This design was run with a modified .lib file in place of the original IHP SG13G2 PDK's. Gate delays, capacitances and power were changed (see the excerpt below), so these are not the results of the original IHP SG13G2. The PDK's .lef, .gds and wire RC files are unchanged.

--- config.mk ---
export PLATFORM = ihp-sg13g2
export DESIGN_NAME = key_entry_ctrl_flat
export DESIGN_NICKNAME = d
export VERILOG_FILES = /design/src/rtl/key_entry_ctrl_if.sv /design/src/rtl/key_entry_ctrl.sv /design/src/flat_wrapper.sv
export SDC_FILE = /design/constraint.sdc
export NUM_CORES = 1
export LEC_CHECK = 0
export ABC_CLOCK_PERIOD_IN_PS = 1800
export BUFFER_PORTS_ARGS = -buffer_cell sg13g2_buf_2
export CAP_MARGIN = 25
export CORE_AREA = 20 20 119 195
export CTS_CLUSTER_SIZE = 4
export DETAILED_ROUTE_END_ITERATION = 10
export DIE_AREA = 0 0 139 215
export LIB_FILES = /design/modified/sg13g2_stdcell_typ_1p20V_25C.lib
export SLEW_MARGIN = 30
export SYNTH_ARGS = -nofsm -noshare
export SYNTH_HDL_FRONTEND = slang
export SYNTH_SLANG_ARGS = --single-unit
--- constraint.sdc ---
create_clock -name sys_clk -period 1.8 [get_ports sys_clk]
set_clock_uncertainty 0.15 [all_clocks]
set_input_delay 0.27 -clock sys_clk [delete_from_list [all_inputs] [get_ports sys_clk]]
set_output_delay 0.27 -clock sys_clk [all_outputs]
set_load 0.01 [all_outputs]
--- src/rtl/key_entry_ctrl_if.sv ---
// Keypad entry bus: scanner level input, entry buffer view,
// action pulses and committed-value valid/ready handshake.
interface key_entry_ctrl_if;
    logic        key_valid;
    logic [3:0]  key_data;
    logic [23:0] show_data;
    logic [2:0]  digit_cnt;
    logic        beep_req;
    logic        err;
    logic        out_valid;
    logic [23:0] out_data;
    logic        out_ready;

    modport master (
        output key_valid,
        output key_data,
        output out_ready,
        input  show_data,
        input  digit_cnt,
        input  beep_req,
        input  err,
        input  out_valid,
        input  out_data
    );

    modport slave (
        input  key_valid,
        input  key_data,
        input  out_ready,
        output show_data,
        output digit_cnt,
        output beep_req,
        output err,
        output out_valid,
        output out_data
    );
endinterface

--- src/rtl/key_entry_ctrl.sv ---
// Keypad entry controller: press detection with release lockout,
// six-digit entry buffer, and committed-value output handshake.
module key_entry_ctrl #(
    parameter int unsigned RELEASE_CYC = 1000
) (
    input  logic             sys_clk,
    input  logic             sys_rst,
    key_entry_ctrl_if.slave  bus
);

    typedef enum logic {
        IDLE,
        WAIT_REL
    } state_t;

    localparam logic [15:0] REL_LAST = 16'(RELEASE_CYC - 1);

    state_t      state_q, state_d;
    logic        kv_q, kv_qq;
    logic [3:0]  kd_q;
    logic [15:0] low_cnt_q, low_cnt_d;
    logic [23:0] show_q, show_d;
    logic [2:0]  cnt_q, cnt_d;
    logic        beep_q, beep_d;
    logic        err_q, err_d;
    logic        ov_q, ov_d;
    logic [23:0] od_q, od_d;
    logic        press;

    assign press = kv_q & ~kv_qq & (state_q == IDLE);

    // Next-state: release lockout counter, key decode, handshake
    always_comb begin
        state_d   = state_q;
        low_cnt_d = low_cnt_q;
        show_d    = show_q;
        cnt_d     = cnt_q;
        beep_d    = 1'b0;
        err_d     = 1'b0;
        ov_d      = ov_q;
        od_d      = od_q;

        if (ov_q && bus.out_ready) begin
            ov_d = 1'b0;
        end

        unique case (state_q)
            IDLE: begin
                if (press) begin
                    state_d = WAIT_REL;
                    if (kd_q <= 4'h9) begin
                        if (cnt_q != 3'd6) begin
                            show_d = {show_q[19:0], kd_q};
                            cnt_d  = cnt_q + 3'd1;
                            beep_d = 1'b1;
                        end else begin
                            err_d = 1'b1;
                        end
                    end else if (kd_q == 4'hA) begin
                        if (cnt_q != 3'd0) begin
                            show_d = {4'h0, show_q[23:4]};
                            cnt_d  = cnt_q - 3'd1;
                            beep_d = 1'b1;
                        end else begin
                            err_d = 1'b1;
                        end
                    end else if (kd_q == 4'hB) begin
                        show_d = '0;
                        cnt_d  = '0;
                        beep_d = 1'b1;
                    end else if (kd_q == 4'hE) begin
                        if (cnt_q != 3'd0 && !ov_q) begin
                            od_d   = show_q;
                            ov_d   = 1'b1;
                            show_d = '0;
                            cnt_d  = '0;
                            beep_d = 1'b1;
                        end else begin
                            err_d = 1'b1;
                        end
                    end
                end
            end
            WAIT_REL: begin
                if (kv_q) begin
                    low_cnt_d = '0;
                end else if (low_cnt_q == REL_LAST) begin
                    low_cnt_d = '0;
                    state_d   = IDLE;
                end else begin
                    low_cnt_d = low_cnt_q + 16'd1;
                end
            end
            default: state_d = IDLE;
        endcase
    end

    // State and registered outputs; key level sync resets high
    always_ff @(posedge sys_clk or posedge sys_rst) begin
        if (sys_rst) begin
            state_q   <= IDLE;
            kv_q      <= 1'b1;
            kv_qq     <= 1'b1;
            kd_q      <= '0;
            low_cnt_q <= '0;
            show_q    <= '0;
            cnt_q     <= '0;
            beep_q    <= 1'b0;
            err_q     <= 1'b0;
            ov_q      <= 1'b0;
            od_q      <= '0;
        end else begin
            state_q   <= state_d;
            kv_q      <= bus.key_valid;
            kv_qq     <= kv_q;
            kd_q      <= bus.key_data;
            low_cnt_q <= low_cnt_d;
            show_q    <= show_d;
            cnt_q     <= cnt_d;
            beep_q    <= beep_d;
            err_q     <= err_d;
            ov_q      <= ov_d;
            od_q      <= od_d;
        end
    end

    assign bus.show_data = show_q;
    assign bus.digit_cnt = cnt_q;
    assign bus.beep_req  = beep_q;
    assign bus.err       = err_q;
    assign bus.out_valid = ov_q;
    assign bus.out_data  = od_q;

endmodule

--- src/flat_wrapper.sv ---
// flat-port wrapper written by rule: the top's interface ports become plain ports
module key_entry_ctrl_flat 
#(
    parameter int unsigned RELEASE_CYC = 1000
)
  (sys_clk, sys_rst, bus_key_valid, bus_key_data, bus_out_ready, bus_show_data, bus_digit_cnt, bus_beep_req, bus_err, bus_out_valid, bus_out_data);
  key_entry_ctrl_if bus_i ();
  input  logic sys_clk;
  input  logic sys_rst;
  input wire logic [$bits(bus_i.key_valid)-1:0] bus_key_valid;
  input wire logic [$bits(bus_i.key_data)-1:0] bus_key_data;
  input wire logic [$bits(bus_i.out_ready)-1:0] bus_out_ready;
  output wire logic [$bits(bus_i.show_data)-1:0] bus_show_data;
  output wire logic [$bits(bus_i.digit_cnt)-1:0] bus_digit_cnt;
  output wire logic [$bits(bus_i.beep_req)-1:0] bus_beep_req;
  output wire logic [$bits(bus_i.err)-1:0] bus_err;
  output wire logic [$bits(bus_i.out_valid)-1:0] bus_out_valid;
  output wire logic [$bits(bus_i.out_data)-1:0] bus_out_data;
  assign bus_i.key_valid = bus_key_valid;
  assign bus_i.key_data = bus_key_data;
  assign bus_i.out_ready = bus_out_ready;
  assign bus_show_data = bus_i.show_data;
  assign bus_digit_cnt = bus_i.digit_cnt;
  assign bus_beep_req = bus_i.beep_req;
  assign bus_err = bus_i.err;
  assign bus_out_valid = bus_i.out_valid;
  assign bus_out_data = bus_i.out_data;
  key_entry_ctrl #(.RELEASE_CYC(RELEASE_CYC)) u_core (.sys_clk(sys_clk), .sys_rst(sys_rst), .bus(bus_i));
endmodule
--- ihp-sg13g2_excerpts/config.mk ---
# From ihp-sg13g2/config.mk (excerpt)
# A value set with ?= is a default, which the design's own settings replace.
export DONT_USE_CELLS += \
sg13g2_lgcp_1 \
sg13g2_sighold \
sg13g2_slgcp_1 \
sg13g2_dfrbp_2
export IO_PLACER_V ?= Metal2
export IO_PLACER_H ?= Metal3
export MIN_ROUTING_LAYER    ?= Metal2
export MAX_ROUTING_LAYER    ?= Metal5
--- ihp-sg13g2_excerpts/tech.lef ---
# From ihp-sg13g2/lef/sg13g2_tech.lef (excerpt)
LAYER Metal1
  TYPE ROUTING ;
  DIRECTION HORIZONTAL ;
  PITCH 0.42 ;
  WIDTH 0.16 ;
END Metal1
LAYER Metal2
  TYPE ROUTING ;
  DIRECTION VERTICAL ;
  PITCH 0.48 ;
  WIDTH 0.20 ;
END Metal2
LAYER Metal3
  TYPE ROUTING ;
  DIRECTION HORIZONTAL ;
  PITCH 0.42 ;
  WIDTH 0.20 ;
END Metal3
LAYER Metal4
  TYPE ROUTING ;
  DIRECTION VERTICAL ;
  PITCH 0.48 ;
  WIDTH 0.20 ;
END Metal4
LAYER Metal5
  TYPE ROUTING ;
  DIRECTION HORIZONTAL ;
  PITCH 0.42 ;
  WIDTH 0.20 ;
END Metal5
# From ihp-sg13g2/lef/sg13g2_stdcell.lef (excerpt)
SITE CoreSite
  CLASS CORE ;
  SIZE 0.48 BY 3.78 ;
END CoreSite
--- ihp-sg13g2_excerpts/setRC.tcl ---
# From ihp-sg13g2/setRC.tcl (excerpt)
# Resistance in kohm and capacitance in pF, per um of wire. Final timing uses extracted values instead.
set_layer_rc -layer Metal2 -resistance 2.53519E-03 -capacitance 1.69121E-04
set_layer_rc -layer Metal3 -resistance 1.54329E-03 -capacitance 1.82832E-04
set_layer_rc -layer Metal4 -resistance 6.31424E-04 -capacitance 1.66454E-04
set_layer_rc -layer Metal5 -resistance 6.84051E-04 -capacitance 8.57431E-05
set_wire_rc -signal -resistance 2.07259E-03 -capacitance 1.73072E-04
set_wire_rc -clock -resistance 2.48603E-03 -capacitance 1.44812E-04
--- ihp-sg13g2_excerpts/modified/cells.lib ---
/* Modified .lib (not the original IHP SG13G2 values) */
/* Excerpt of the modified library that the flow read. It holds, for a selection of cell families,
   the type with the most instances after synthesis of run 1. It also covers part of the worst setup
   path after layout of run 1. Delay tables are given for some arcs of that path, cut to the rows
   and columns near its slews and loads. Where several tables fit an arc's edges, the slowest sets
   its delay; tables that set no delay on this path are left out. The other tables are samples, cut
   to their first index points. Other cells, attributes and tables are omitted. */
/* /design/modified/sg13g2_stdcell_typ_1p20V_25C.lib (modified) */
library (sg13g2_stdcell_typ_1p20V_25C) {
  delay_model : table_lookup;
  capacitive_load_unit (1,pf);
  leakage_power_unit : "1pW";
  time_unit : "1ns";
  voltage_unit : "1V";
  nom_voltage : 1.2;
  power_lut_template (POWER_7x7ds1) {
    variable_1 : input_transition_time;
    variable_2 : total_output_net_capacitance;
  }
  lu_table_template (TIMING_DELAY_7x7ds1) {
    variable_1 : input_net_transition;
    variable_2 : total_output_net_capacitance;
  }
  power_lut_template (passive_POWER_7x1ds1) {
    variable_1 : input_transition_time;
  }
  cell (sg13g2_a22oi_1) {
    area : 10.8486;
    cell_leakage_power : 119.424;
    pin (Y) {
      direction : "output";
      function : "!((A1*A2)+(B1*B2))";
      timing () {
        related_pin : "A1";
        timing_sense : negative_unate;
        timing_type : combinational;
        cell_rise (TIMING_DELAY_7x7ds1) {
          index_1 ("0.0186, 0.0966");
          index_2 ("0.001, 0.0234, 0.039");
          values ( \
            "0.089765, 0.308013, 0.45773", \
            "0.136166, 0.363301, 0.513637" \
          );
        }
      }
    }
    pin (A1) {
      direction : "input";
      capacitance : 0.00332086;
      rise_capacitance : 0.00329621;
      fall_capacitance : 0.00334552;
    }
    pin (A2) {
      direction : "input";
      capacitance : 0.00331239;
      rise_capacitance : 0.00336735;
      fall_capacitance : 0.00325743;
    }
    pin (B1) {
      direction : "input";
      capacitance : 0.00325052;
      rise_capacitance : 0.0033973;
      fall_capacitance : 0.00310375;
    }
    pin (B2) {
      direction : "input";
      capacitance : 0.00322647;
      rise_capacitance : 0.00329431;
      fall_capacitance : 0.00315864;
    }
  }
  cell (sg13g2_and2_1) {
    area : 9.072;
    cell_leakage_power : 122.473;
    pin (X) {
      direction : "output";
      function : "(A*B)";
      timing () {
        related_pin : "B";
        timing_sense : positive_unate;
        timing_type : combinational;
        cell_rise (TIMING_DELAY_7x7ds1) {
          index_1 ("0.0186, 0.0966");
          index_2 ("0.001, 0.0234, 0.039");
          values ( \
            "0.0772422, 0.152281, 0.199794", \
            "0.110942, 0.186841, 0.234415" \
          );
        }
      }
    }
    pin (A) {
      direction : "input";
      capacitance : 0.00266969;
      rise_capacitance : 0.00267159;
      fall_capacitance : 0.00266778;
    }
    pin (B) {
      direction : "input";
      capacitance : 0.00266293;
      rise_capacitance : 0.00271897;
      fall_capacitance : 0.00260688;
    }
  }
  cell (sg13g2_buf_4) {
    area : 14.5152;
    pin (X) {
      direction : "output";
      function : "A";
      timing () {
        related_pin : "A";
        timing_sense : positive_unate;
        timing_type : combinational;
        cell_fall (TIMING_DELAY_7x7ds1) {
          index_1 ("0.0966, 0.174");
          index_2 ("0.001, 0.0936, 0.156");
          values ( \
            "0.168738, 0.278943, 0.339056", \
            "0.210447, 0.324177, 0.384237" \
          );
        }
      }
    }
    pin (A) {
      direction : "input";
      capacitance : 0.00299874;
      rise_capacitance : 0.00312595;
      fall_capacitance : 0.00287154;
    }
  }
  cell (sg13g2_buf_8) {
    area : 23.5872;
    cell_leakage_power : 768.886;
    pin (X) {
      direction : "output";
      function : "A";
    }
    pin (A) {
      direction : "input";
      capacitance : 0.00693828;
      rise_capacitance : 0.00705417;
      fall_capacitance : 0.0068224;
    }
  }
  cell (sg13g2_dfrbpq_1) {
    area : 48.9888;
    cell_leakage_power : 428.833;
    pin (Q) {
      direction : "output";
      function : "IQ";
    }
    pin (CLK) {
      direction : "input";
      capacitance : 0.00213265;
      rise_capacitance : 0.0022864;
      fall_capacitance : 0.00195328;
      internal_power () {
        rise_power (passive_POWER_7x1ds1) {
          index_1 ("0.0186, 0.0966");
          values ( \
            "0.0173435, 0.016737" \
          );
        }
      }
    }
    pin (D) {
      direction : "input";
      capacitance : 0.00109311;
      rise_capacitance : 0.00108534;
      fall_capacitance : 0.00110088;
    }
    pin (RESET_B) {
      direction : "input";
      capacitance : 0.00391673;
      rise_capacitance : 0.00392437;
      fall_capacitance : 0.00391035;
    }
    ff (IQ,IQN) {
      clear : "RESET_B'";
      clocked_on : "CLK";
      next_state : "D";
    }
  }
  cell (sg13g2_dfrbpq_2) {
    area : 50.8032;
    pin (Q) {
      direction : "output";
      function : "IQ";
      timing () {
        related_pin : "CLK";
        timing_sense : non_unate;
        timing_type : rising_edge;
        cell_rise (TIMING_DELAY_7x7ds1) {
          index_1 ("0.0186, 0.0966");
          index_2 ("0.001, 0.0468");
          values ( \
            "0.200975, 0.287094", \
            "0.246034, 0.332142" \
          );
        }
      }
    }
    pin (CLK) {
      direction : "input";
      capacitance : 0.00213988;
      rise_capacitance : 0.00229388;
      fall_capacitance : 0.0019602;
    }
    pin (D) {
      direction : "input";
      capacitance : 0.00109593;
      rise_capacitance : 0.00108826;
      fall_capacitance : 0.00110359;
    }
    pin (RESET_B) {
      direction : "input";
      capacitance : 0.00395065;
      rise_capacitance : 0.00395863;
      fall_capacitance : 0.00394401;
    }
    ff (IQ,IQN) {
      clear : "RESET_B'";
      clocked_on : "CLK";
      next_state : "D";
    }
  }
  cell (sg13g2_inv_1) {
    area : 5.4432;
    cell_leakage_power : 73.7137;
    pin (Y) {
      direction : "output";
      function : "!(A)";
      timing () {
        related_pin : "A";
        timing_sense : negative_unate;
        timing_type : combinational;
        cell_rise (TIMING_DELAY_7x7ds1) {
          index_1 ("0.0186, 0.0966, 0.174");
          index_2 ("0.001, 0.0234, 0.039");
          values ( \
            "0.0236494, 0.0976314, 0.147358", \
            "0.0458084, 0.146486, 0.198193", \
            "0.0568782, 0.185185, 0.242923" \
          );
        }
      }
    }
    pin (A) {
      direction : "input";
      capacitance : 0.00252336;
      rise_capacitance : 0.0025689;
      fall_capacitance : 0.00247782;
    }
  }
  cell (sg13g2_mux2_1) {
    area : 18.144;
    cell_leakage_power : 172.437;
    pin (X) {
      direction : "output";
      function : "(!S*A0)+(S*A1)";
      timing () {
        related_pin : "S";
        timing_sense : negative_unate;
        timing_type : combinational;
        when : "(A0 * !A1)";
        cell_rise (TIMING_DELAY_7x7ds1) {
          index_1 ("0.0966, 0.174, 0.3294");
          index_2 ("0.001, 0.0234, 0.039");
          values ( \
            "0.180124, 0.264033, 0.316906", \
            "0.205183, 0.289061, 0.341838", \
            "0.240751, 0.324706, 0.377559" \
          );
        }
      }
      internal_power () {
        related_pin : "S";
        rise_power (POWER_7x7ds1) {
          index_1 ("0.0186, 0.0966");
          index_2 ("0.001, 0.0234");
          values ( \
            "0.0166105, 0.017307", \
            "0.0164433, 0.0171045" \
          );
        }
      }
    }
    pin (A0) {
      direction : "input";
      capacitance : 0.00269713;
      rise_capacitance : 0.00273832;
      fall_capacitance : 0.00265594;
    }
    pin (A1) {
      direction : "input";
      capacitance : 0.00279807;
      rise_capacitance : 0.00283909;
      fall_capacitance : 0.00275705;
    }
    pin (S) {
      direction : "input";
      capacitance : 0.0048988;
      rise_capacitance : 0.00494369;
      fall_capacitance : 0.00485391;
    }
  }
  cell (sg13g2_nand2_1) {
    area : 7.2576;
    cell_leakage_power : 90.1826;
    pin (Y) {
      direction : "output";
      function : "!(A*B)";
    }
    pin (A) {
      direction : "input";
      capacitance : 0.00285707;
      rise_capacitance : 0.00289836;
      fall_capacitance : 0.00281578;
    }
    pin (B) {
      direction : "input";
      capacitance : 0.00294834;
      rise_capacitance : 0.00306507;
      fall_capacitance : 0.0028316;
    }
  }
  cell (sg13g2_nand4_1) {
    area : 10.8864;
    pin (Y) {
      direction : "output";
      function : "!(A*B*C*D)";
      timing () {
        related_pin : "D";
        timing_sense : negative_unate;
        timing_type : combinational;
        cell_fall (TIMING_DELAY_7x7ds1) {
          index_1 ("0.0186, 0.0966");
          index_2 ("0.001, 0.0234");
          values ( \
            "0.0953997, 0.300023", \
            "0.125113, 0.333483" \
          );
        }
      }
    }
    pin (A) {
      direction : "input";
      capacitance : 0.00284232;
      rise_capacitance : 0.00287345;
      fall_capacitance : 0.00281118;
    }
    pin (B) {
      direction : "input";
      capacitance : 0.00298024;
      rise_capacitance : 0.00307591;
      fall_capacitance : 0.00288455;
    }
    pin (C) {
      direction : "input";
      capacitance : 0.00299878;
      rise_capacitance : 0.00310704;
      fall_capacitance : 0.00289052;
    }
    pin (D) {
      direction : "input";
      capacitance : 0.00296935;
      rise_capacitance : 0.00309006;
      fall_capacitance : 0.00284865;
    }
  }
  cell (sg13g2_nor2_1) {
    area : 7.2576;
    cell_leakage_power : 103.654;
    pin (Y) {
      direction : "output";
      function : "!(A+B)";
    }
    pin (A) {
      direction : "input";
      capacitance : 0.00252376;
      rise_capacitance : 0.00250011;
      fall_capacitance : 0.00254742;
    }
    pin (B) {
      direction : "input";
      capacitance : 0.00242282;
      rise_capacitance : 0.002484;
      fall_capacitance : 0.00236163;
    }
  }
  cell (sg13g2_nor2b_2) {
    area : 12.7008;
    pin (Y) {
      direction : "output";
      function : "!(A+!B_N)";
      timing () {
        related_pin : "B_N";
        timing_sense : positive_unate;
        timing_type : combinational;
        cell_rise (TIMING_DELAY_7x7ds1) {
          index_1 ("0.0186, 0.0966");
          index_2 ("0.001, 0.0468");
          values ( \
            "0.0793429, 0.216122", \
            "0.11775, 0.254648" \
          );
        }
      }
    }
    pin (A) {
      direction : "input";
      capacitance : 0.00470747;
      rise_capacitance : 0.00483722;
      fall_capacitance : 0.00457772;
    }
    pin (B_N) {
      direction : "input";
      capacitance : 0.00222479;
      rise_capacitance : 0.00226177;
      fall_capacitance : 0.00218781;
    }
  }
  cell (sg13g2_o21ai_1) {
    area : 9.072;
    cell_leakage_power : 113.976;
    pin (Y) {
      direction : "output";
      function : "!((A1+A2)*B1)";
      timing () {
        related_pin : "A1";
        timing_sense : negative_unate;
        timing_type : combinational;
        cell_rise (TIMING_DELAY_7x7ds1) {
          index_1 ("0.0186, 0.0966, 0.174");
          index_2 ("0.001, 0.0234, 0.039");
          values ( \
            "0.0641678, 0.214682, 0.317745", \
            "0.0915344, 0.245791, 0.349125", \
            "0.109329, 0.272414, 0.376127" \
          );
        }
      }
      internal_power () {
        related_pin : "B1";
        rise_power (POWER_7x7ds1) {
          index_1 ("0.0186, 0.0966, 0.174");
          index_2 ("0.001, 0.0234, 0.039");
          values ( \
            "0.0031761, 0.00413925, 0.00412495", \
            "0.00288847, 0.0036966, 0.00376968", \
            "0.00316655, 0.00342531, 0.00368103" \
          );
        }
      }
    }
    pin (A1) {
      direction : "input";
      capacitance : 0.003911;
      rise_capacitance : 0.00401845;
      fall_capacitance : 0.00380355;
    }
    pin (A2) {
      direction : "input";
      capacitance : 0.0038751;
      rise_capacitance : 0.00409195;
      fall_capacitance : 0.00365825;
    }
    pin (B1) {
      direction : "input";
      capacitance : 0.00372317;
      rise_capacitance : 0.00382756;
      fall_capacitance : 0.00361878;
    }
  }
  cell (sg13g2_or2_1) {
    area : 9.072;
    cell_leakage_power : 109.15;
    pin (X) {
      direction : "output";
      function : "(A+B)";
      timing () {
        related_pin : "A";
        timing_sense : positive_unate;
        timing_type : combinational;
        cell_rise (TIMING_DELAY_7x7ds1) {
          index_1 ("0.0186, 0.0966");
          index_2 ("0.001, 0.0234, 0.039");
          values ( \
            "0.0636944, 0.138245, 0.187325", \
            "0.105689, 0.180832, 0.229971" \
          );
        }
      }
    }
    pin (A) {
      direction : "input";
      capacitance : 0.00202437;
      rise_capacitance : 0.00201663;
      fall_capacitance : 0.00203212;
    }
    pin (B) {
      direction : "input";
      capacitance : 0.00188364;
      rise_capacitance : 0.00192615;
      fall_capacitance : 0.00184112;
    }
  }
  cell (sg13g2_xor2_1) {
    area : 14.5152;
    cell_leakage_power : 160.791;
    pin (X) {
      direction : "output";
      function : "(A^B)";
      timing () {
        related_pin : "A";
        timing_sense : non_unate;
        timing_type : combinational;
        cell_rise (TIMING_DELAY_7x7ds1) {
          index_1 ("0.0186, 0.0966, 0.174");
          index_2 ("0.001, 0.0234, 0.039");
          values ( \
            "0.0546154, 0.17732, 0.261361", \
            "0.0812258, 0.208103, 0.292417", \
            "0.0975105, 0.234016, 0.319036" \
          );
        }
      }
    }
    pin (A) {
      direction : "input";
      capacitance : 0.00660706;
      rise_capacitance : 0.0066857;
      fall_capacitance : 0.00652841;
    }
    pin (B) {
      direction : "input";
      capacitance : 0.00590595;
      rise_capacitance : 0.00599929;
      fall_capacitance : 0.00581262;
    }
  }
}
(results with the modified .lib)
==> Use of the excerpt's cells after synthesis of run 1 <==
{ "synth_cells_by_type": {"columns": ["cell_type", "n", "total_area_um2"], "rows": [
  ["dfrbpq_1", 77, 3772.1],
  ["nand2_1", 39, 283.0],
  ["o21ai_1", 32, 290.3],
  ["mux2_1", 26, 471.7],
  ["a22oi_1", 22, 238.7],
  ["nor2_1", 16, 116.1],
  ["inv_1", 12, 65.3],
  ["buf_8", 11, 259.5],
  ["nand4_1", 7, 76.2],
  ["xor2_1", 6, 87.1],
  ["and2_1", 3, 27.2],
  ["or2_1", 3, 27.2],
  ["buf_4", 2, 29.0],
  ["nor2b_2", 1, 12.7],
  ["other types (14)", 54, 549.8],
  ["total", 311, 6306.0]
]} }

==> Slew, load and delay along the final worst setup path of run 1 <==
Extracted parasitics: loads include the wires, and delays are computed at the effective capacitance, not at the whole load.
{ "layout_launch": {"kind": "flip-flop to flip-flop", "launch_clk_at_ns": 0.4775} }
{ "layout_arcs": {"columns": ["cell_type", "pins", "edge_in_out", "input_wire_delay_ns", "input_slew_ns", "fanout", "load_pF", "arc_delay_ns"], "rows": [
  ["dfrbpq_2", "CLK to Q", "rise to rise", 0.0000, 0.0500, 4, 0.0174, 0.2499],
  ["nor2b_2", "B_N to Y", "rise to rise", 0.0001, 0.0576, 4, 0.0154, 0.1416],
  ["and2_1", "B to X", "rise to rise", 0.0001, 0.0846, 3, 0.0187, 0.1655],
  ["nand4_1", "D to Y", "rise to fall", 0.0003, 0.0956, 2, 0.0072, 0.1821],
  ["buf_4", "A to X", "fall to fall", 0.0000, 0.1460, 7, 0.0411, 0.2435],
  ["buf_2", "A to X", "fall to fall", 0.0013, 0.0815, 6, 0.0348, 0.2304],
  ["mux2_1", "S to X", "fall to rise", 0.0002, 0.1115, 1, 0.0058, 0.2029]
]} }
{ "layout_capture": {"arrival_ns": 1.8955, "required_ns": 1.9937, "slack_ns": 0.0982} }

(results with the modified .lib)
==> results.tsv, run 1 <==
metric	value	unit
antenna violations before repair	0	
H-tree levels	4	
crit path capture type	register	
largest net degree at the start of global routing	17	
post-synth cell types	28	
RSZ-0062 raised after global routing	false	
setup tns final	0	ps
Initial DRC Count	141	
Layout area overhead	24.3	%
Final ANT Viol Nets	0	
Pleak	464	nW
hold path cells	2	
Skew-Pair Late Insertion Delay	490	ps
Reg power frac	0.626	
gpl congestion	0.518	
die width	139	um
Mean Syn Cell Area	20.3	um^2
max_slew headroom	0.852	
vias per inst	6.08	
Final Hold Viols	0	
GRT Overall Usage	0.0549	
fillers	997	
r2r setup slk	100	ps
logic gate share of total power	0.082	
hpwl dp	8840	um
Mapped Area	6310	um^2
vias in the first global route	2694	
simple-gate share of the synthesized area	0.134	
final WL	11600	um
largest family of logic cells by synthesized area	simple AND/OR/NAND/NOR gates	
P per Cell Area	842	nW/um^2
dpl cells	399	
TritonCTS Buffers	17	
dominant cell type by area after synthesis	dfrbpq_1	
DRC viols	0	
Post-Syn Nets	319	
Final setup violation count	0	
global-route wire length before repair	18000	um
FMAX	588	MHz
minimum period implied by the final worst setup slack	1700	ps
Root Driver	buf_8	
via count	2607	
Worst VDD drop	10.3	mV
total internal power	5.76	mW
Critical R2R Capture	u_core.bus.out_data[16]$_DFFE_PP0P_	
top-area cell type share of the netlist area	0.598	
total power	6.60	mW
switch share	0.127	
critical register-to-register path startpoint	u_core.kd_q[1]$_DFF_PP0_	
# Max-Cap Violations	0	
Initial Util	0.377	
Worst Reg-to-Reg Cells	6	
hold wc startpoint	u_core.low_cnt_q[15]$_DFFE_PP0P_	
Gate Count Post-Synth	311	
GR Overflow Total	0	
Diodes inserted	0	
Final Cell Area	7840	um^2
Worst Hold Class	reg -> reg	
Critical Path Start Type	register	
Arr. time, crit path	1900	ps
fin nets	436	
CTS tree	built	
# IOs	62	
endpoint of the worst hold path	u_core.low_cnt_q[15]$_DFFE_PP0P_	
area share of xor/xnor cells in the synthesized design	0.0253	
sequential area share after synthesis	0.598	
worst-path maximum fanout	7	
WS Path Type	reg -> reg	
Max Transition Viols Final	0	
run status	complete, but fails checks	
violated checks	max-fanout violations	
share of layout cells above drive strength 1	0.256	
DR WL/cell	26.9	um
Port Buffers	61	
post-synthesis compound-gate area fraction	0.101	
hold_ws	226	ps
full die area	29900	um^2
max-fanout violation count	1	
Clock Tree Buf Depth	2	
Crit path required time	1990	ps
mux cell area share after synthesis	0.0748	
tap cells	0	
Worst-Margin Slew	371	ps
Synth area leaders	dfrbpq_1 (60%), mux2_1 (7.5%), o21ai_1 (4.6%)	
Clock power frac	0.292	
final worst path period share	0.945	
Reg clk slew, reported paths	50	ps
Area after DPL	6880	um^2
post-synthesis register bit count	77	
P_sw	0.841	mW
Vert. Die Dim	215	um
Core Rows	45	
CORE AREA	16700	um^2
First-pass DRT Iterations	4	
Finished Layout Cells	429	
yosys warns	1	
CTS sink count	77	
## per-stage QoR
stage               utilization  setup slack, ps
floorplan                     -              206
global placement          0.411             70.7
detailed placement        0.411            -24.9
CTS                       0.465             18.7
global route              0.469             21.2
finish                    0.469             98.2
## cell usage after synthesis
library cell and n:
and4_1 1, nand2b_1 2, o21ai_1 32, and2_1 3
nor4_1 6, buf_8 11, nand4_1 7, nand3b_1 3
buf_4 2, nor3_1 4, a21oi_1 6, nor2b_2 1
mux2_1 26, a21o_1 3, nor2b_1 2, xor2_1 6
xnor2_1 5, buf_1 4, nor2_1 16, nand3_1 12
or2_1 3, dfrbpq_1 77, inv_2 2, buf_2 3
a22oi_1 22, inv_1 12, nand2_1 39, a221oi_1 1
## timing repair
action	in CTS	in global routing
gates cloned	0	0
pin swaps	0	2
setup buffers	0	3
hold buffers	7	0
endpoints found under the hold margin	8	0
setup endpoints to repair	6	38
resized for setup	3	15
## power groups by stage
stage               registers [mW]  clock network, mW  logic [mW]
floorplan                     4.18                  0       0.313
global placement              4.19                  0       0.510
detailed placement            4.19                  0       0.525
CTS                           4.14               1.97       0.542
global route                  4.16               2.03       0.597
finish                        4.14               1.93       0.539
## flip-flops by register name, indices dropped and copies added (netlist names)
| name | flops |
|---|---|
| u_core.bus.out_data | 24 |
| u_core.bus.show_data | 24 |
| u_core.low_cnt_q | 16 |
| u_core.kd_q | 4 |
| u_core.bus.digit_cnt | 3 |
| u_core.bus.beep_req | 1 |
| u_core.bus.err | 1 |
| u_core.bus.out_valid | 1 |
| u_core.kv_q | 1 |
| u_core.kv_qq | 1 |
| u_core.state_q | 1 |
## layout by cell type, fill, tap and decap left out, drive strengths merged, types with 7 or more instances in the layout
master       netlist  final
a22oi             22     22
buf               20    131
dfrbpq            77     77
dlygate4sd3        0      7
inv               14     14
mux2              26     26
nand2             39     39
nand3             12     12
nand4              7      7
nor2              16     16
o21ai             32     32
## critical path, stage by stage (launching register included)
cell,delay [ps]
dfrbpq_2,250
nor2b_2,140
and2_1,170
nand4_1,180
buf_4,240
buf_2,230
mux2_1,200
## cells by family after synthesis
kind of cell	after synthesis
and+or+nand+nor	99
DFF	77
AOI/OAI and AO/OA	64
buffers and inverters	34
muxes	26
xor gates and xnor gates	11
## layout make-up
| type | count | area, um^2 | area share |
|---|---|---|---|
| inverter | 14 | 81.6 | 0.0104 |
| multi-input combinational | 200 | 2120 | 0.270 |
| timing repair buffer | 118 | 1090 | 0.140 |
| sequential | 77 | 3770 | 0.481 |
| clock buffer | 20 | 777 | 0.0990 |
## layer usage
| layer | routed length [um] | vias to the layer above | GRT usage |
|---|---|---|---|
| Metal5 | 0 | - | 0 |
| Metal4 | 215 | 0 | 0 |
| Metal3 | 4770 | 36 | 0.0776 |
| Metal2 | 6570 | 1181 | 0.152 |
| Metal1 | - | 1390 | - |
## how the worst max path moves through the flow
stage                        startpoint                                   end  slack [ps]  cells past startpoint
5_1_grt        u_core.kd_q[1]$_DFF_PP0_   u_core.bus.out_data[16]$_DFFE_PP0P_          20                      6
3_5_place_dp   u_core.kd_q[1]$_DFF_PP0_  u_core.bus.show_data[11]$_DFFE_PP0P_         -20                      7
4_1_cts        u_core.kd_q[1]$_DFF_PP0_    u_core.bus.out_data[0]$_DFFE_PP0P_          20                      6
3_3_place_gp   u_core.kd_q[1]$_DFF_PP0_  u_core.bus.show_data[23]$_DFFE_PP0P_          70                      7
2_1_floorplan  u_core.kd_q[2]$_DFF_PP0_   u_core.bus.show_data[7]$_DFFE_PP0P_         210                      8
6_report       u_core.kd_q[1]$_DFF_PP0_   u_core.bus.out_data[16]$_DFFE_PP0P_         100                      6
No activity file was read; power rests on OpenSTA's default activity.
==> inputs of run 2 (changes only) <==
--- a/config.mk
+++ b/config.mk
@@ -9,10 +9,12 @@
 export BUFFER_PORTS_ARGS = -buffer_cell sg13g2_buf_2
 export CAP_MARGIN = 25
 export CORE_AREA = 20 20 119 195
+export CTS_BUF_LIST = sg13g2_buf_4
 export CTS_CLUSTER_SIZE = 4
 export DETAILED_ROUTE_END_ITERATION = 10
 export DIE_AREA = 0 0 139 215
 export LIB_FILES = /design/modified/sg13g2_stdcell_typ_1p20V_25C.lib
+export PLACE_DENSITY = 0.64
 export SLEW_MARGIN = 30
 export SYNTH_ARGS = -nofsm -noshare
 export SYNTH_HDL_FRONTEND = slang
(results with the modified .lib)
==> run 2 against run 1 <==
The run still ends with max-fanout violations unresolved. Clock power shrank 64%. Global-route usage is essentially flat. Worst setup slack lost 47 ps. Count of clock-buffer cells in the layout shrank 3. Final cell count grew 0.23%. Maximum frequency shrank 2.7%. Total power shrank 19%. Combinational power shrank 1%. Die area is the same. Non-clock buffer count grew 1. Critical path depth is the same. Critical path type unchanged. Critical endpoint is now u_core.bus.show_data[12]$_DFFE_PP0P_. Largest cell class unchanged. Largest power group unchanged. Highest routed layer unchanged.
==> results.tsv, run 2 (same netlist as run 1, synthesis figures left out) <==
metric	value	unit	change
Diodes inserted	0		unchanged
max_slew headroom	0.850		was 0.852
Final Cell Area	7350	um^2	was 7840 um^2
die width	139	um	unchanged
antenna violations before repair	0		unchanged
Clock Tree Buf Depth	2		unchanged
CTS sink count	77		unchanged
via count	2632		was 2607
hpwl dp	8960	um	was 8840 um
global-route wire length before repair	17900	um	was 18000 um
Initial Util	0.377		unchanged
Final Hold Viols	0		unchanged
Skew-Pair Late Insertion Delay	510	ps	was 490 ps
WS Path Type	reg -> reg		unchanged
fin util	0.439		was 0.469
CP Launch Point	u_core.kd_q[1]$_DFF_PP0_		unchanged
CTS tree	built		unchanged
final worst path period share	0.972		was 0.945
Arr. time, crit path	1950	ps	was 1900 ps
share of layout cells above drive strength 1	0.251		was 0.256
GR Overflow Total	0		unchanged
Metal2 WL	6400	um	was 6570 um
Core Rows	45		unchanged
Metal4 WL	240	um	was 215 um
violated checks	max-fanout violations		unchanged
Initial DRC Count	134		was 141
minimum period implied by the final worst setup slack	1750	ps	was 1700 ps
P per Cell Area	728	nW/um^2	was 842 nW/um^2
DR WL/cell	27.0	um	was 26.9 um
CORE AREA	16700	um^2	unchanged
gpl congestion	0.529		was 0.518
critical register-to-register path startpoint	u_core.kd_q[1]$_DFF_PP0_		unchanged
Reg clk slew, reported paths	70	ps	was 50 ps
Area after DPL	6870	um^2	was 6880 um^2
vias in the first global route	2669		was 2694
First-pass DRT Iterations	4		unchanged
setup tns final	0	ps	unchanged
Crit path largest cell delay	270	ps	was 250 ps
largest net degree at the start of global routing	17		unchanged
Layout area overhead	16.6	%	was 24.3%
slowest CP cell	dfrbpq_2		unchanged
Finished Layout Cells	430		was 429
Final ANT Viol Nets	0		unchanged
crit path capture type	register		unchanged
Port Buffers	61		unchanged
Worst VDD drop	6.49	mV	was 10.3 mV
DRC viols	0		unchanged
TritonCTS Buffers	17		unchanged
fin nets	437		was 436
Worst Hold Class	reg -> reg		unchanged
Critical Path Start Type	register		unchanged
Max Transition Viols Final	0		unchanged
Final setup violation count	0		unchanged
Pleak	471	nW	was 464 nW
Setup WS pre-CTS	-143	ps	was -24.9 ps
commonest non-fill, non-tap cell in the layout	buf_2		unchanged
commonest non-fill, non-tap cells in the layout	buf_2 (79), dfrbpq_1 (76), nand2_1 (39)		was buf_2 (83), dfrbpq_1 (76), nand2_1 (39)
Worst-Margin Slew	377	ps	was 371 ps
run status	complete, but fails checks		unchanged
GRT Overall Usage	0.0548		was 0.0549
# IOs	62		unchanged
hold wc startpoint	u_core.low_cnt_q[15]$_DFFE_PP0P_		unchanged
H-tree levels	4		unchanged
worst-path maximum fanout	8		was 7
vias per inst	6.12		was 6.08
final WL	11600	um	about the same
dpl cells	398		was 399
Root Driver	buf_4		was buf_8
Crit path required time	2000	ps	was 1990 ps
Metal3 wire len	4980	um	was 4770 um
Vert. Die Dim	215	um	unchanged
FMAX	572	MHz	was 588 MHz
tap cells	0		unchanged
max-fanout violation count	1		unchanged
full die area	29900	um^2	unchanged
setup ws final	51.2	ps	was 98.2 ps
# Max-Cap Violations	0		unchanged
CP cell instances	nor2b_2 -> a21o_1 -> nand4_1 -> buf_8 -> buf_2 -> o21ai_1		was nor2b_2 -> and2_1 -> nand4_1 -> buf_4 -> buf_2 -> mux2_1
[run 2: worst paths after layout]
| path | cells after the start | slack, ps | endpoint |
|---|---|---|---|
| max in group asynchronous | 5 | 160 | u_core.bus.out_data[6]$_DFFE_PP0P_ |
| setup reg to reg | 6 | 50 | u_core.bus.show_data[12]$_DFFE_PP0P_ |
| hold reg to reg | 2 | 230 | u_core.low_cnt_q[15]$_DFFE_PP0P_ |
| hold / removal | 2 | 230 | u_core.low_cnt_q[15]$_DFFE_PP0P_ |
| setup / recovery | 6 | 50 | u_core.bus.show_data[12]$_DFFE_PP0P_ |
| min in group asynchronous | 3 | 610 | u_core.bus.show_data[11]$_DFFE_PP0P_ |
[run 2: cell type report]
| cell class | count | area [um^2] |
|---|---|---|
| clock buffer | 17 | 247 |
| clock inverter | 3 | 16.3 |
| fill | 1000 | 9390 |
| inverter | 14 | 81.6 |
| multi-input combinational | 200 | 2120 |
| sequential | 77 | 3770 |
| timing repair buffer | 119 | 1120 |
[run 2: metal layers]
layer,global-route usage,vias to the layer above,part of all wire
Metal5,0,-,0
Metal4,0.00111,0,0.021
Metal3,0.0817,51,0.43
Metal2,0.145,1191,0.55
Metal1,-,1390,-
[run 2: what timing repair did]
item | CTS | global route
pin swaps | 1 | 2
setup buffers | 2 | 3
endpoints found under the hold margin | 7 | 0
setup endpoints to repair | 29 | 32
resized for setup | 7 | 12
hold buffers | 7 | 0
[run 2: power breakdown]
part	switching, mW	internal [mW]
combinational	0.252	0.281
clock	0.324	0.377
sequential	0.134	3.98
[run 2: metrics by stage]
step,power [mW],hold WS (ps)
2_1_floorplan,4.50,82.3
3_3_place_gp,4.70,204
3_5_place_dp,4.72,204
4_1_cts,5.38,232
5_1_grt,5.50,257
6_report,5.35,228
[run 2: worst max-delay path, delay by kind of cell, from the launching register on]
family                 cells  cell delay [ps]
DFF                        1              270
and+or+nand+nor            2              370
buffers and inverters      2              460
AOI/OAI and AO/OA          2              360
==> inputs of run 3 (changes only) <==
--- a/config.mk
+++ b/config.mk
@@ -14,7 +14,7 @@
 export DETAILED_ROUTE_END_ITERATION = 10
 export DIE_AREA = 0 0 139 215
 export LIB_FILES = /design/modified/sg13g2_stdcell_typ_1p20V_25C.lib
-export PLACE_DENSITY = 0.64
+export PLACE_DENSITY = 0.63
 export SLEW_MARGIN = 30
 export SYNTH_ARGS = -nofsm -noshare
 export SYNTH_HDL_FRONTEND = slang
(results with the modified .lib)
==> run 3 against run 2 <==
The run still ends with max-fanout violations unresolved. Final cell count is 2.3% higher. Global-route usage is 0.12 points lower. Clock power hardly changed. Largest cell class unchanged.
==> results.tsv, run 3 (same netlist as run 1, synthesis figures left out) <==
metric	value	unit	change
First-pass DRT Iterations	4		unchanged
Pleak	468	nW	was 471 nW
Diodes inserted	0		unchanged
CORE AREA	16700	um^2	unchanged
Vert. Die Dim	215	um	unchanged
fin nets	447		was 437
largest net degree at the start of global routing	17		unchanged
via count	2605		was 2632
Clock Tree Buf Depth	2		unchanged
die width	139	um	unchanged
max-fanout violation count	1		unchanged
commonest non-fill, non-tap cells in the layout	dfrbpq_1 (76), buf_2 (75), buf_1 (40)		was buf_2 (79), dfrbpq_1 (76), nand2_1 (39)
worst-path maximum fanout	8		unchanged
Worst Reg-to-Reg Cells	9		was 6
Arr. time, crit path	1960	ps	was 1950 ps
Worst-Margin Slew	306	ps	was 377 ps
max_slew headroom	0.878		was 0.850
Initial Util	0.377		unchanged
hpwl dp	8890	um	was 8960 um
Root Driver	buf_4		unchanged
global-route wire length before repair	17400	um	was 17900 um
Reg clk slew, reported paths	70	ps	about the same
final worst path period share	0.978		was 0.972
hold wc startpoint	u_core.low_cnt_q[15]$_DFFE_PP0P_		unchanged
H-tree levels	4		unchanged
Skew-Pair Late Insertion Delay	510	ps	about the same
final WL	11300	um	was 11600 um
share of layout cells above drive strength 1	0.243		was 0.251
vias in the first global route	2596		was 2669
Final Hold Viols	0		unchanged
vias per inst	5.92		was 6.12
CTS sink count	77		unchanged
Worst Hold Class	reg -> reg		unchanged
FMAX	568	MHz	was 572 MHz
Core Rows	45		unchanged
Layout area overhead	18.4	%	was 16.6%
tap cells	0		unchanged
Max Transition Viols Final	0		unchanged
Metal2 WL	6460	um	was 6400 um
# IOs	62		unchanged
violated checks	max-fanout violations		unchanged
commonest non-fill, non-tap cell in the layout	dfrbpq_1		was buf_2
Worst VDD drop	6.79	mV	was 6.49 mV
crit path capture type	register		unchanged
Initial DRC Count	109		was 134
antenna violations before repair	0		unchanged
# Max-Cap Violations	0		unchanged
CTS tree	built		unchanged
TritonCTS Buffers	17		unchanged
Setup WS pre-CTS	-71.0	ps	was -143 ps
run status	complete, but fails checks		unchanged
Metal3 wire len	4690	um	was 4980 um
DRC viols	0		unchanged
r2r setup slk	40	ps	was 50 ps
RSZ-0062 raised after global routing	true		
critical register-to-register path startpoint	u_core.kd_q[1]$_DFF_PP0_		unchanged
gpl congestion	0.533		was 0.529
Critical R2R Capture	u_core.bus.show_data[8]$_DFFE_PP0P_		was u_core.bus.show_data[12]$_DFFE_PP0P_
Final setup violation count	0		unchanged
Metal4 WL	154	um	was 240 um
GRT Overall Usage	0.0536		was 0.0548
endpoint of the worst hold path	u_core.low_cnt_q[15]$_DFFE_PP0P_		unchanged
Critical Path Start Type	register		unchanged
setup ws final	40.0	ps	was 51.2 ps
fin util	0.446		was 0.439
Port Buffers	61		unchanged
DR WL/cell	25.7	um	was 27.0 um
WS Path Type	reg -> reg		unchanged
minimum period implied by the final worst setup slack	1760	ps	was 1750 ps
Final ANT Viol Nets	0		unchanged
Crit path required time	2000	ps	about the same
hold path cells	2		unchanged
full die area	29900	um^2	unchanged
GR Overflow Total	0		unchanged
P per Cell Area	717	nW/um^2	was 728 nW/um^2
## run 3: how the worst max path moves through the flow
stage	endpoint	depth (start not counted)	slack (ps)	start
2_1_floorplan	u_core.bus.show_data[7]$_DFFE_PP0P_	8	210	u_core.kd_q[2]$_DFF_PP0_
3_3_place_gp	u_core.bus.show_data[20]$_DFFE_PP0P_	7	20	u_core.kd_q[1]$_DFF_PP0_
3_5_place_dp	u_core.bus.show_data[17]$_DFFE_PP0P_	7	-70	u_core.kd_q[1]$_DFF_PP0_
4_1_cts	u_core.bus.show_data[3]$_DFFE_PP0P_	8	10	u_core.kd_q[1]$_DFF_PP0_
5_1_grt	u_core.bus.show_data[7]$_DFFE_PP0P_	7	-90	u_core.kd_q[1]$_DFF_PP0_
6_report	u_core.bus.show_data[8]$_DFFE_PP0P_	9	40	u_core.kd_q[1]$_DFF_PP0_
## run 3: layout make-up
type / instances / area (um^2)
clock inverter: 3 / 16.3
clock buffer: 17 / 247
fill: 1003 / 9270
timing repair buffer: 129 / 1220
inverter: 14 / 81.6
multi-input combinational: 200 / 2130
sequential: 77 / 3770
## run 3: per-layer routing
layer / global-route usage / share of wire
Metal2: 0.149 / 0.57
Metal3: 0.0756 / 0.41
Metal4: 0 / 0.014
Metal5: 0 / 0
## run 3: worst max-delay path: stages, from the launching register on
cell and delay (ps):
dfrbpq_2 250, nor2b_2 120, buf_2 160, nand3_1 120
nand4_1 110, buf_1 180, buf_8 170, buf_4 200
nand2_1 100, o21ai_1 50
## run 3: where the power goes
group | total (mW) | switching (mW) | internal (mW)
sequential | 4.12 | 0.133 | 3.98
combinational | 0.541 | 0.250 | 0.292
clock | 0.699 | 0.322 | 0.377
total | 5.36 | 0.705 | 4.65
## run 3: what timing repair did
action,in CTS,in global routing
setup buffers,5,3
pin swaps,2,1
cloned,0,0
endpoints found under the setup margin,18,40
hold buffers,7,0
endpoints found under the hold margin,9,0
resized for setup,6,17
## run 3: metrics by stage
step / cells / TNS (ps) / hold slack [ps] / cell area [um^2] / total power, mW
floorplan: 311 / 0 / 82.3 / 6310 / 4.50
global placement: 406 / 0 / 202 / 6930 / 4.70
detailed placement: 406 / -844 / 213 / 6930 / 4.72
CTS: 438 / 0 / 236 / 7380 / 5.38
global route: 440 / -1160 / 261 / 7470 / 5.51
finish: 440 / 0 / 233 / 7470 / 5.36
